--- src/rtl/spi_adc_mc_if.sv ---
// SPI pin bundle between a host (master) and the spi_adc_mc front end (slave).
interface spi_adc_mc_if;
    logic sclk;
    logic cs;
    logic mosi;
    logic miso;

    modport master (output sclk, output cs, output mosi, input miso);
    modport slave  (input sclk, input cs, input mosi, output miso);
endinterface

--- src/rtl/spi_adc_mc.sv ---
// System-clocked SPI slave that selects one of N_CH ADC cores, programs a
// per-channel range field and returns the selected core's code on miso.
// All SPI pins are oversampled by clk; edges come from the synchronised copies.
module spi_adc_mc #(
    parameter int N_CH        = 4,
    parameter int CODE_W      = 10,
    parameter int RANGE_W     = 2,
    parameter int MODE        = 0,
    parameter int SYNC_STAGES = 2
) (
    input  logic                      clk,
    input  logic                      rst_n,
    spi_adc_mc_if.slave               spi,
    input  logic [N_CH*CODE_W-1:0]    code_in,
    output logic [N_CH*RANGE_W-1:0]   range_o,
    output logic [((($clog2(N_CH)) > 1) ? $clog2(N_CH) : 1)-1:0] ch_sel,
    output logic                      sample,
    output logic                      frame_done,
    output logic                      cmd_err
);

    localparam int   CH_W    = ($clog2(N_CH) > 1) ? $clog2(N_CH) : 1;
    localparam int   CMD_W   = 1 + CH_W + RANGE_W;
    localparam int   CNT_W   = $clog2(CMD_W + 1);
    localparam int   FLUSH_W = $clog2(SYNC_STAGES + 2);
    localparam logic CPOL    = MODE[1];
    localparam logic CPHA    = MODE[0];

    typedef enum logic [1:0] {
        ST_ARM,    // after reset: wait until cs has genuinely been seen high
        ST_IDLE,   // deselected, waiting for cs to fall
        ST_FRAME   // frame in progress
    } state_t;

    // Synchronisers plus one history flop each for edge detection.
    logic [SYNC_STAGES-1:0] sclk_sync, cs_sync, mosi_sync;
    logic                   sclk_prev, cs_prev;
    logic [FLUSH_W-1:0]     flush_cnt;

    state_t state, state_next;

    logic do_start, do_finish, do_cap, do_shift;

    logic [CODE_W:0]   tx_sr;     // one extra guard bit for the CPHA=1 preload
    logic [CMD_W-1:0]  cmd_sr;
    logic [CNT_W-1:0]  bit_cnt;

    wire sclk_cur = sclk_sync[SYNC_STAGES-1];
    wire cs_cur   = cs_sync[SYNC_STAGES-1];
    wire mosi_cur = mosi_sync[SYNC_STAGES-1];

    wire sclk_chg = sclk_cur ^ sclk_prev;
    wire lead     = sclk_chg & (sclk_cur ^ CPOL);
    wire trail    = sclk_chg & ~(sclk_cur ^ CPOL);
    wire cs_fall  = cs_prev & ~cs_cur;
    wire cs_rise  = ~cs_prev & cs_cur;

    // Synchroniser chain contents only reflect the pins after it has flushed.
    wire flushed  = (flush_cnt == FLUSH_W'(SYNC_STAGES + 1));

    wire                cmd_wr   = cmd_sr[CMD_W-1];
    wire [CH_W-1:0]     cmd_ch   = cmd_sr[CMD_W-2 -: CH_W];
    wire [RANGE_W-1:0]  cmd_rng  = cmd_sr[RANGE_W-1:0];
    wire                cmd_full = (bit_cnt == CNT_W'(CMD_W));
    wire                ch_bad   = (32'(cmd_ch) >= N_CH);

    wire [CODE_W-1:0]   snap     = code_in[ch_sel*CODE_W +: CODE_W];

    // Pin synchronisers, reset to the idle bus levels.
    always_ff @(posedge clk or negedge rst_n) begin
        if (!rst_n) begin
            sclk_sync <= {SYNC_STAGES{CPOL}};
            cs_sync   <= '1;
            mosi_sync <= '0;
            sclk_prev <= CPOL;
            cs_prev   <= 1'b1;
            flush_cnt <= '0;
        end else begin
            // NOTE: non-blocking assignments so each stage takes the previous stage's old value.
            sclk_sync <= {sclk_sync[SYNC_STAGES-2:0], spi.sclk};
            cs_sync   <= {cs_sync[SYNC_STAGES-2:0], spi.cs};
            mosi_sync <= {mosi_sync[SYNC_STAGES-2:0], spi.mosi};
            sclk_prev <= sclk_cur;
            cs_prev   <= cs_cur;
            if (!flushed) flush_cnt <= flush_cnt + 1'b1;
        end
    end

    // Frame state register.
    always_ff @(posedge clk or negedge rst_n) begin
        if (!rst_n) state <= ST_ARM;
        else        state <= state_next;
    end

    // Frame sequencing: cs edges win over sclk edges in the same clk.
    always_comb begin
        // NOTE: every output gets a default first so no latch is inferred.
        state_next = state;
        do_start   = 1'b0;
        do_finish  = 1'b0;
        do_cap     = 1'b0;
        do_shift   = 1'b0;
        case (state)
            ST_ARM: begin
                if (flushed && cs_cur) state_next = ST_IDLE;
            end
            ST_IDLE: begin
                if (cs_fall) begin
                    do_start   = 1'b1;
                    state_next = ST_FRAME;
                end
            end
            ST_FRAME: begin
                if (cs_rise) begin
                    do_finish  = 1'b1;
                    state_next = ST_IDLE;
                end else begin
                    do_cap   = CPHA ? trail : lead;
                    do_shift = CPHA ? lead : trail;
                end
            end
            default: state_next = ST_ARM;
        endcase
    end

    // Shift registers, command decode and the registered status outputs.
    always_ff @(posedge clk or negedge rst_n) begin
        if (!rst_n) begin
            tx_sr      <= '0;
            cmd_sr     <= '0;
            bit_cnt    <= '0;
            range_o    <= '0;
            ch_sel     <= '0;
            sample     <= 1'b0;
            frame_done <= 1'b0;
            cmd_err    <= 1'b0;
        end else begin
            sample     <= do_start;
            frame_done <= 1'b0;
            cmd_err    <= 1'b0;

            if (do_start) begin
                // CPHA=0 presents the MSB now; CPHA=1 waits for the first leading edge.
                tx_sr   <= CPHA ? {1'b0, snap} : {snap, 1'b0};
                cmd_sr  <= '0;
                bit_cnt <= '0;
            end

            if (do_cap && !cmd_full) begin
                cmd_sr  <= {cmd_sr[CMD_W-2:0], mosi_cur};
                bit_cnt <= bit_cnt + 1'b1;
            end

            if (do_shift) tx_sr <= {tx_sr[CODE_W-1:0], 1'b0};

            if (do_finish) begin
                tx_sr <= '0;
                if (!cmd_full || ch_bad) begin
                    cmd_err <= 1'b1;
                end else begin
                    ch_sel     <= cmd_ch;
                    frame_done <= 1'b1;
                    if (cmd_wr) range_o[cmd_ch*RANGE_W +: RANGE_W] <= cmd_rng;
                end
            end
        end
    end

    // miso is forced low whenever the synchronised cs is high or no frame is open.
    assign spi.miso = (state == ST_FRAME) && !cs_cur && tx_sr[CODE_W];

endmodule

--- src/flat_wrapper.sv ---
// flat-port wrapper written by rule: the top's interface ports become plain ports
module spi_adc_mc_flat 
#(
    parameter int N_CH        = 4,
    parameter int CODE_W      = 10,
    parameter int RANGE_W     = 2,
    parameter int MODE        = 0,
    parameter int SYNC_STAGES = 2
)
  (clk, rst_n, code_in, range_o, ch_sel, sample, frame_done, cmd_err, spi_sclk, spi_cs, spi_mosi, spi_miso);
  spi_adc_mc_if spi_i ();
  input  logic clk;
  input  logic rst_n;
  input  logic [N_CH*CODE_W-1:0] code_in;
  output logic [N_CH*RANGE_W-1:0] range_o;
  output logic [((($clog2(N_CH)) > 1) ? $clog2(N_CH) : 1)-1:0] ch_sel;
  output logic sample;
  output logic frame_done;
  output logic cmd_err;
  input wire logic [$bits(spi_i.sclk)-1:0] spi_sclk;
  input wire logic [$bits(spi_i.cs)-1:0] spi_cs;
  input wire logic [$bits(spi_i.mosi)-1:0] spi_mosi;
  output wire logic [$bits(spi_i.miso)-1:0] spi_miso;
  assign spi_i.sclk = spi_sclk;
  assign spi_i.cs = spi_cs;
  assign spi_i.mosi = spi_mosi;
  assign spi_miso = spi_i.miso;
  spi_adc_mc #(.N_CH(N_CH), .CODE_W(CODE_W), .RANGE_W(RANGE_W), .MODE(MODE), .SYNC_STAGES(SYNC_STAGES)) u_core (.clk(clk), .rst_n(rst_n), .spi(spi_i), .code_in(code_in), .range_o(range_o), .ch_sel(ch_sel), .sample(sample), .frame_done(frame_done), .cmd_err(cmd_err));
endmodule
--- config.mk ---
export PLATFORM = ihp-sg13g2
export DESIGN_NAME = spi_adc_mc_flat
export DESIGN_NICKNAME = d
export VERILOG_FILES = /design/src/rtl/spi_adc_mc_if.sv /design/src/rtl/spi_adc_mc.sv /design/src/flat_wrapper.sv
export SDC_FILE = /design/constraint.sdc
export NUM_CORES = 1
export LEC_CHECK = 0
export CAP_MARGIN = 5
export CORE_MARGIN = 30
export CORE_UTILIZATION = 55
export CTS_BUF_LIST = sg13g2_buf_4 sg13g2_buf_8
export CTS_CLUSTER_DIAMETER = 50
export DETAILED_ROUTE_END_ITERATION = 16
export DONT_BUFFER_PORTS = 1
export PLACE_DENSITY_LB_ADDON = 0.05
export SETUP_SLACK_MARGIN = 0.15
export SYNTH_ARGS = -nofsm -noshare
export SYNTH_HDL_FRONTEND = slang
export SYNTH_SLANG_ARGS = --single-unit
--- constraint.sdc ---
create_clock -name clk -period 2.1 [get_ports clk]
set_clock_uncertainty 0.15 [all_clocks]
set_input_delay 0.315 -clock clk [delete_from_list [all_inputs] [get_ports clk]]
set_output_delay 0.315 -clock clk [all_outputs]
set_load 0.01 [all_outputs]
# After elaboration in Yosys (flattened, before gate mapping)
# Index checks and enable logic that the tools add are counted.
dict set report totals {
  register_bits 44
  inputBits 45
  wordCells 73
}
dict set report op_classes {
  n_shift 3
  bitwise 8
  n_mul 1
  reduce_logical 12
  mux 24
  n_eq_ne 7
  add_sub_neg 3
}
# operator n
set ops {}
lappend ops {{variable part select 40 x 7 -> 10 bit} 1}
lappend ops {{negator 3 -> 34 bit} 1}
lappend ops {{variable shift 2 x 34 -> 8 bit, first input constant} 1}
lappend ops {{variable part select 2 x 34 -> 8 bit} 1}
lappend ops {{two-way mux 11 bit} 3}
lappend ops {{two-way mux 1 bit} 12}
lappend ops {{two-way mux 5 bit} 2}
lappend ops {{bitwise mux 8 bit} 1}
lappend ops {{two-way mux 2 bit} 3}
lappend ops {{two-way mux 3 bit} 2}
lappend ops {{inequality test 2 x 1 -> 1 bit, second input constant} 3}
lappend ops {{case mux 2 bit (3 select lines)} 1}
lappend ops {{AND reduction 3 bit} 2}
lappend ops {{multiplier 2 x 3 -> 5 bit, second input constant} 1}
lappend ops {{bitwise AND 1 bit} 4}
lappend ops {{== test 2 bit, second input constant} 2}
lappend ops {{logical AND 1 bit} 4}
lappend ops {{adder 3 x 1 -> 3 bit, second input constant} 1}
lappend ops {{== test 3 bit, second input constant} 1}
lappend ops {{NOT 1 bit} 3}
lappend ops {{nonzero test 3 bit} 1}
lappend ops {{adder 2 x 1 -> 2 bit, second input constant} 1}
lappend ops {{== test 2 x 1 -> 1 bit, second input constant} 1}
lappend ops {{logical NOT 1 bit} 2}
lappend ops {{other kinds (4)} 4}

# Longest topological paths before layout
# Gate-level depths: netlist of run 1.
dict set report depth {
  depth_word 7
  depth_mapped 5
  ltp_nobuf 5
}

# Worst setup path before layout of run 1
# Ideal clock, no wire load.
dict set report synth_timing {
  kind {register to register}
  from {register u_core.ch_sel[0] (netlist name)}
  to {register u_core.tx_sr[7]}
  setup_ns 0.125
  path_stages_with_launch 6
  n_path_buf 1
  required_time_ns 1.825
  t_arrival_ns 0.910
  setup_slack_ns 0.915
  path_cell_list {dfrbpq_1 -> buf_2 -> mux4_1 -> and3_1 -> a21oi_1 -> a21oi_1}
}
dict set report synth_via {
  elab_chain_len 5
}
# element line_no
set synth_lines {}
lappend synth_lines {{from (decl)} spi_adc_mc.sv:16} ;# output logic [((($clog2(N_CH)) > 1) ? $clog2(N_CH) : 1)-1:0] ch_sel,
lappend synth_lines {{from (signal assigned)} spi_adc_mc.sv:161} ;# ch_sel <= cmd_ch;
lappend synth_lines {{multiplier 2 x 3 -> 5 bit} spi_adc_mc.sv:67} ;# wire [CODE_W-1:0] snap = code_in[ch_sel*CODE_W +: CODE_W];
lappend synth_lines {{variable part select 40 x 7 -> 10 bit} spi_adc_mc.sv:67}
lappend synth_lines {{two-way mux 11 bit} spi_adc_mc.sv:142} ;# if (do_start) begin
lappend synth_lines {{two-way mux 11 bit} spi_adc_mc.sv:154} ;# if (do_shift) tx_sr <= {tx_sr[CODE_W-1:0], 1'b0};
lappend synth_lines {{two-way mux 11 bit} spi_adc_mc.sv:156} ;# if (do_finish) begin
lappend synth_lines {{to (signal assigned)} spi_adc_mc.sv:144} ;# tx_sr <= CPHA ? {1'b0, snap} : {snap, 1'b0};
lappend synth_lines {{to (signal assigned)} spi_adc_mc.sv:154}
lappend synth_lines {{to (decl)} spi_adc_mc.sv:44} ;# logic [CODE_W:0] tx_sr;
# No other way between the ends. The select of a mux whose other input is x is not followed.
# A chain may end at the register's enable or synchronous reset.

# Worst setup path after layout of run 1
dict set report layout_timing {
  from {register u_core.state[1]}
  to {register u_core.tx_sr[2]}
}
dict set report layout_via {
  elab_chain_len 4
  elab_cells_between_ends 8
  classes_between {eq/ne (2); mux (5); reduce/logical (1)}
}
# element line_no
set layout_lines {}
lappend layout_lines {{from (decl)} spi_adc_mc.sv:40} ;# state_t state, state_next;
lappend layout_lines {{from (signal assigned)} spi_adc_mc.sv:92} ;# else state <= state_next;
lappend layout_lines {{== test 2 bit} spi_adc_mc.sv:103} ;# case (state)
lappend layout_lines {{two-way mux 1 bit} spi_adc_mc.sv:103}
lappend layout_lines {{two-way mux 11 bit} spi_adc_mc.sv:154}
lappend layout_lines {{two-way mux 11 bit} spi_adc_mc.sv:156}
# Parallel ways exist; a longest one is shown, timed or not.

==> run_results.csv, run 1 <==
group,metric,value,unit
outcome,status,"complete, no violations",
layout,drive_gt1_share,10.1,%
die,die_w,142,um
power,p_sw,0.284,mW
layout,final_common_cell,"dfrbpq_1",
power,p_leak,177,nW
yosys,yosys_warnings,1,
route,routed.top_layer,"Metal4",
power,power.share.clock,19.5,%
route,metal2_length,3.04,mm
yosys,syn_nets,213,
placement,numPortBuffers,0,
timing,fin_crit_sh,75.0,%
die,tap_cells,0,
layout,final_area,3920,um2
clock_network,root_buffer,"buf_4",
route,first_pass_iters,4,
route,wire_per_inst,35.1,um
setup_path,cp.required,2.05,ns
power,swShare,16.1,%
global_routing,grt_pass1_vias,1410,
yosys,synth_area,3680,um2
route,vias,1295,
die,die-area,20100,um2
die,ios,59,
yosys,synthTopCellsByArea,"dfrbpq_1 57%, mux4_1 10%, mux2_1 4.9%",
clock_network,clk_latency,0.23,ns
timing,fmax,635,MHz
clock_network,cts_sinks,43,
timing,rsz0062_at_grt,"no",
global_routing,grt_antenna_before_repair,0,
die,start_util,57.2,%
route,viasPerCell,6.85,
timing,finalSetupViolations,0,
route,wl_metal3,3.57,mm
power,p_int,1.47,mW
global_routing,grt-ovfl-total,0,
route,first_iter_violations,58,
layout,synthToLayoutAreaGrowth,6.31,%
layout,final_cell_mix,"43 x dfrbpq_1, 18 x a21oi_1, 18 x o21ai_1",
timing,tns,0,ns
power,finalPower,1.76,mW
clock_network,cts-htree-levels,3,
power,ir_drop,2.94,mV
yosys,synth.largest_area_cell,"dfrbpq_1",
route,metal4_length,21,um
clock_network,clk_path_buf_depth,2,
power,p_seq_share,72.9,%
clock_network,ctsResizeCount,0,
power,power_density,449,nW/um2
timing,slew_headroom,84.5,%
global_routing,grt_first_pass_wirelength,9.84,mm
layout,nNetsFinal,231,
setup_path,critPathKind,"reg -> reg",
setup_path,arrival,1.52,ns
placement,dp_hpwl,5.23,mm
route,wl,6.63,mm
clock_network,clk_pin_slew_worst_paths,0.05,ns
route,antenna_left,0,
timing,period_needed,1.57,ns
placement,place_area,3710,um2
die,core-area,6440,um2
hold_path,hold_class,"in -> async",
global_routing,grt_max_degree,44,
global_routing,grt_use_total,4.64,%
yosys,ys_types,27,
clock_network,postCtsSetupBuffers,0,
setup_path,cp-end-kind,"flop",
timing,worstMarginPinSlew,0.389,ns
yosys,synth_area_per_cell,21.9,um2
setup_path,crit_path_start_kind,"flop",
yosys,synth-seq-area-share,57.2,%
yosys,netlist_instances,168,
yosys,synth_top_area_share,57.2,%
placement,gp_congestion,0.602,
clock_network,numCtsBuffers,9,
die,die_height,142,um
clock_network,ctsHoldBuffers,3,
yosys,yosys_register_bits,43,
layout,num_antenna_cells,0,
clock_network,cts_tree,"built",
setup_path,worstPathMaxFanout,8,
die,fp-row-count,21,
timing,hold_viol,0,
timing,drv_fanout,0,
timing,finalMaxSlewViolations,0,
run,maxCapViolCount,0,
power,p_comb_share,7.6,%
route,drc,0,
[cells in the mapped netlist]
| cell | n |
|---|---|
| dfrbpq_1 | 43 |
| a21oi_1 | 18 |
| o21ai_1 | 18 |
| and3_1 | 12 |
| nand2_1 | 12 |
| mux2_1 | 10 |
| mux4_1 | 10 |
| inv_1 | 8 |
| nand4_1 | 5 |
| buf_1 | 4 |
| nor2b_1 | 4 |
| buf_2 | 3 |
| nand2b_1 | 3 |
| a22oi_1 | 2 |
| mux2_2 | 2 |
| nand3_1 | 2 |
| nor2b_2 | 2 |
| a21o_1 | 1 |
| and4_1 | 1 |
| and4_2 | 1 |
| nand2_2 | 1 |
| nand2b_2 | 1 |
| nand3b_1 | 1 |
| nor2_1 | 1 |
| nor3_2 | 1 |
| or2_1 | 1 |
| or2_2 | 1 |
[critical path: stages (launching register included)]
cell and delay, ns:
dfrbpq_1 0.22, nor2b_1 0.24, nand4_1 0.40, buf_1 0.23, buf_1 0.12, a21oi_1 0.09
[registers in the layout (all words and copies together) (netlist names), 2 cells and up]
register / flops
u_core.ch_sel: 2
u_core.cs_sync: 2
u_core.tx_sr: 10
u_core.mosi_sync: 2
u_core.flush_cnt: 2
u_core.state: 2
u_core.cmd_sr: 5
u_core.sclk_sync: 2
u_core.bit_cnt: 3
u_core.range_o: 8
[power groups by stage]
| stage | clock network, mW | registers [mW] | logic [mW] |
|---|---|---|---|
| 2_1_floorplan | 0 | 1.28 | 0.103 |
| 3_3_place_gp | 0 | 1.29 | 0.122 |
| 3_5_place_dp | 0 | 1.29 | 0.132 |
| 4_1_cts | 0.353 | 1.28 | 0.133 |
| 5_1_grt | 0.382 | 1.29 | 0.148 |
| 6_report | 0.343 | 1.28 | 0.133 |
[through the flow]
step	util [%]	setup slack, ns	hold WS, ns	instances
6_report	60.8	0.526	0.0351	189
5_1_grt	60.8	0.377	0.0441	189
4_1_cts	60.8	0.541	0.0461	189
3_5_place_dp	57.6	0.551	0.0342	172
3_3_place_gp	57.6	0.688	0.0346	172
2_1_floorplan	-	0.915	0.0336	168
[final timing paths]
kind,from,endpoint,slack (ns),depth (start not counted)
worst max-delay path,u_core.state[1],u_core.tx_sr[2],0.53,5
worst min-delay path,rst_n,u_core.tx_sr[2],0.04,0
worst max register to register,u_core.state[1],u_core.tx_sr[2],0.53,5
worst min register to register,u_core.cs_sync[0],u_core.cs_sync[1],0.05,0
max in group asynchronous,rst_n,u_core.range_o[7],1.72,0
min in group clk,u_core.cs_sync[0],u_core.cs_sync[1],0.05,0
[cells by family after synthesis]
logic type	share of synthesized area [%]
compound gates	9.80
buf+inv	2.71
flops	57.2
mux	16.4
simple gates	13.9
[per-layer routing]
metal   GRT usage, %  vias up
Metal1             -      705
Metal2          10.0      584
Metal3          8.65        6
Metal4             0        0
Metal5             0        -
[final cells by class]
cell class	instances	area, um2
fillers	328	2520
inverters	8	43.5
flip-flops and latches	43	2110
multi-input cells	110	1480
clock inverters	5	27.2
clock buffers	9	131
repair buffers	14	131
No activity file was read; power rests on OpenSTA's default activity.
==> inputs of run 2 (changes only) <==
==> constraint.sdc (replaced) <==
create_clock -name clk -period 1.54 [get_ports clk]
set_clock_uncertainty 0.15 [all_clocks]
set_input_delay 0.231 -clock clk [delete_from_list [all_inputs] [get_ports clk]]
set_output_delay 0.231 -clock clk [all_outputs]
set_load 0.01 [all_outputs]
==> run 2 against run 1 <==
The run now ends with fanout limit unresolved. Setup slack got worse by 0.25 ns. First-iteration DRC count is 45% lower. Core utilization rose by 1.3 points. Sequential power increased by 37%. Register-to-register slack worse by 0.25 ns. Global-route usage about the same. Sequential share of layout area down 1.1 points.
==> run_results.csv, run 2 (synthesis gave the netlist of run 1 again) <==
group,metric,value,unit
timing,worst_slack,0.280,ns
power,power_density,604,nW/um2
timing,fmax,793,MHz
route,wl,6.66,mm
clock_network,root_buffer,"buf_4",
timing,hold_viol,0,
power,p_seq_share,72.3,%
timing,whs,0.0490,ns
layout,synthToLayoutAreaGrowth,8.57,%
timing,worstMarginPinSlew,0.229,ns
layout,largestRegisters,"u_core.tx_sr (10), u_core.range_o (8), u_core.cmd_sr (5)",
setup_path,crit_path_start_kind,"flop",
layout,num_antenna_cells,0,
clock_network,clk_latency,0.23,ns
route,antenna_left,0,
timing,tns,0,ns
layout,multiInputGateArea,1480,um2
placement,dp_hpwl,5.27,mm
route,metal2_length,2.97,mm
layout,regArea,2110,um2
setup_path,worstPathMaxFanout,7,
power,swShare,16.5,%
power,p_int,2.02,mW
clock_network,numCtsBuffers,9,
clock_network,clk_path_buf_depth,2,
clock_network,cts-htree-levels,3,
layout,top_register,"u_core.tx_sr",
die,ios,59,
layout,drive_gt1_share,12.5,%
hold_path,whs_path_depth,0,
placement,placed_cells,173,
timing,slew_headroom,90.9,%
setup_path,arrival,1.22,ns
timing,drv_fanout,1,
layout,finalNonFillerCells,192,
setup_path,worstPathCellList,"nand2b_2 -> nor3_2 -> nand4_1 -> mux2_1",
timing,rsz0062_at_grt,"no",
placement,dp_slack,0.226,ns
route,metal4_length,44,um
timing,finalMaxSlewViolations,0,
route,vias,1330,
power,p_sw,0.397,mW
layout,largest_reg_flops,10,
layout,final_common_cell,"dfrbpq_1",
die,die_w,142,um
layout,final_cell_mix,"43 x dfrbpq_1, 18 x a21oi_1, 18 x o21ai_1",
outcome,status,"complete, but fails checks",
timing,finalSetupViolations,0,
die,fp-row-count,21,
global_routing,grt_first_pass_wirelength,9.82,mm
die,start_util,57.2,%
die,core-area,6440,um2
timing,period_needed,1.26,ns
route,drc,0,
die,die_height,142,um
run,maxCapViolCount,0,
setup_path,cp.required,1.50,ns
setup_path,slowest_stage,"dfrbpq_1",
global_routing,grt-ovfl-total,0,
die,tap_cells,0,
clock_network,cts_sinks,43,
outcome,violations,"fanout limit",
clock_network,cts_tree,"built",
die,die-area,20100,um2
power,ir_drop,3.12,mV
power,p_leak,177,nW
clock_network,clk_pin_slew_worst_paths,0.04,ns
route,wl_metal3,3.64,mm
global_routing,grt_pass1_vias,1425,
power,power.share.clock,19.4,%
route,first_pass_iters,4,
timing,fin_crit_sh,81.8,%
setup_path,rr_worst_depth,4,
setup_path,cp-end-kind,"flop",
layout,fill_cells,310,
global_routing,grt_antenna_before_repair,0,
placement,numPortBuffers,0,
power,p_comb_share,8.3,%
power,finalPower,2.41,mW
route,viasPerCell,6.93,
placement,gp_congestion,0.597,
route,first_iter_violations,32,
hold_path,hold_class,"reg -> reg",
layout,nNetsFinal,234,
setup_path,critPathKind,"reg -> reg",
setup_path,max_stage_delay,0.22,ns
global_routing,grt_max_degree,44,
route,wire_per_inst,34.7,um
global_routing,grt_use_total,4.62,%
-- run 2: cell count changes in the layout (fill, tap and decap cells not counted), sizes merged --
cell,previous run,this run
buf,20,23
-- run 2: worst max-delay path, delay by kind of cell, from the launching register on --
kind / cells / cell delay [ns]
flip-flops: 1 / 0.22
AND/OR/NAND/NOR: 3 / 0.59
multiplexers: 1 / 0.18
-- run 2: area by class of cell --
cell class,instances,area share [%]
multi-input cells,110,37.0
flip-flops and latches,43,52.7
clock buffers,9,3.27
repair buffers,17,5.26
clock inverters,5,0.681
inverters,8,1.09
-- run 2: repair_timing --
action / in CTS / in global routing
setup endpoints to repair: 0 / 10
gates resized for setup: 0 / 1
setup buffers: 0 / 1
hold buffers: 3 / 1
hold endpoints to repair: 46 / 43
-- run 2: worst paths after layout --
check	from	endpoint	slack, ns
setup / recovery	u_core.cs_sync[1]	u_core.range_o[5]	0.28
hold / removal	u_core.sclk_sync[0]	u_core.sclk_sync[1]	0.05
setup reg to reg	u_core.cs_sync[1]	u_core.range_o[5]	0.28
hold reg to reg	u_core.sclk_sync[0]	u_core.sclk_sync[1]	0.05
max in group asynchronous	rst_n	u_core.range_o[1]	1.14
min in group asynchronous	rst_n	u_core.tx_sr[4]	0.07
-- run 2: metal layers --
layer   share of wire, %  up-vias  track usage [%]
Metal1                 -      706                -
Metal2                45      612             9.59
Metal3                55       12             8.92
Metal4              0.66        0                0
Metal5                 0        -                0
-- run 2: power by group through the flow --
| stage | combinational (mW) | clock (mW) | sequential (mW) |
|---|---|---|---|
| after floorplan | 0.141 | 0 | 1.75 |
| after global placement | 0.169 | 0 | 1.76 |
| after detailed placement | 0.175 | 0 | 1.76 |
| after CTS | 0.182 | 0.481 | 1.75 |
| after global routing | 0.221 | 0.518 | 1.76 |
| final | 0.200 | 0.469 | 1.75 |
-- run 2: metrics by stage --
stage               utilization (%)  area (um2)
detailed placement             58.0        3740
CTS                            61.2        3940
global route                   62.1        4000
finish                         62.1        4000
global placement               58.0        3740
floorplan                         -        3680
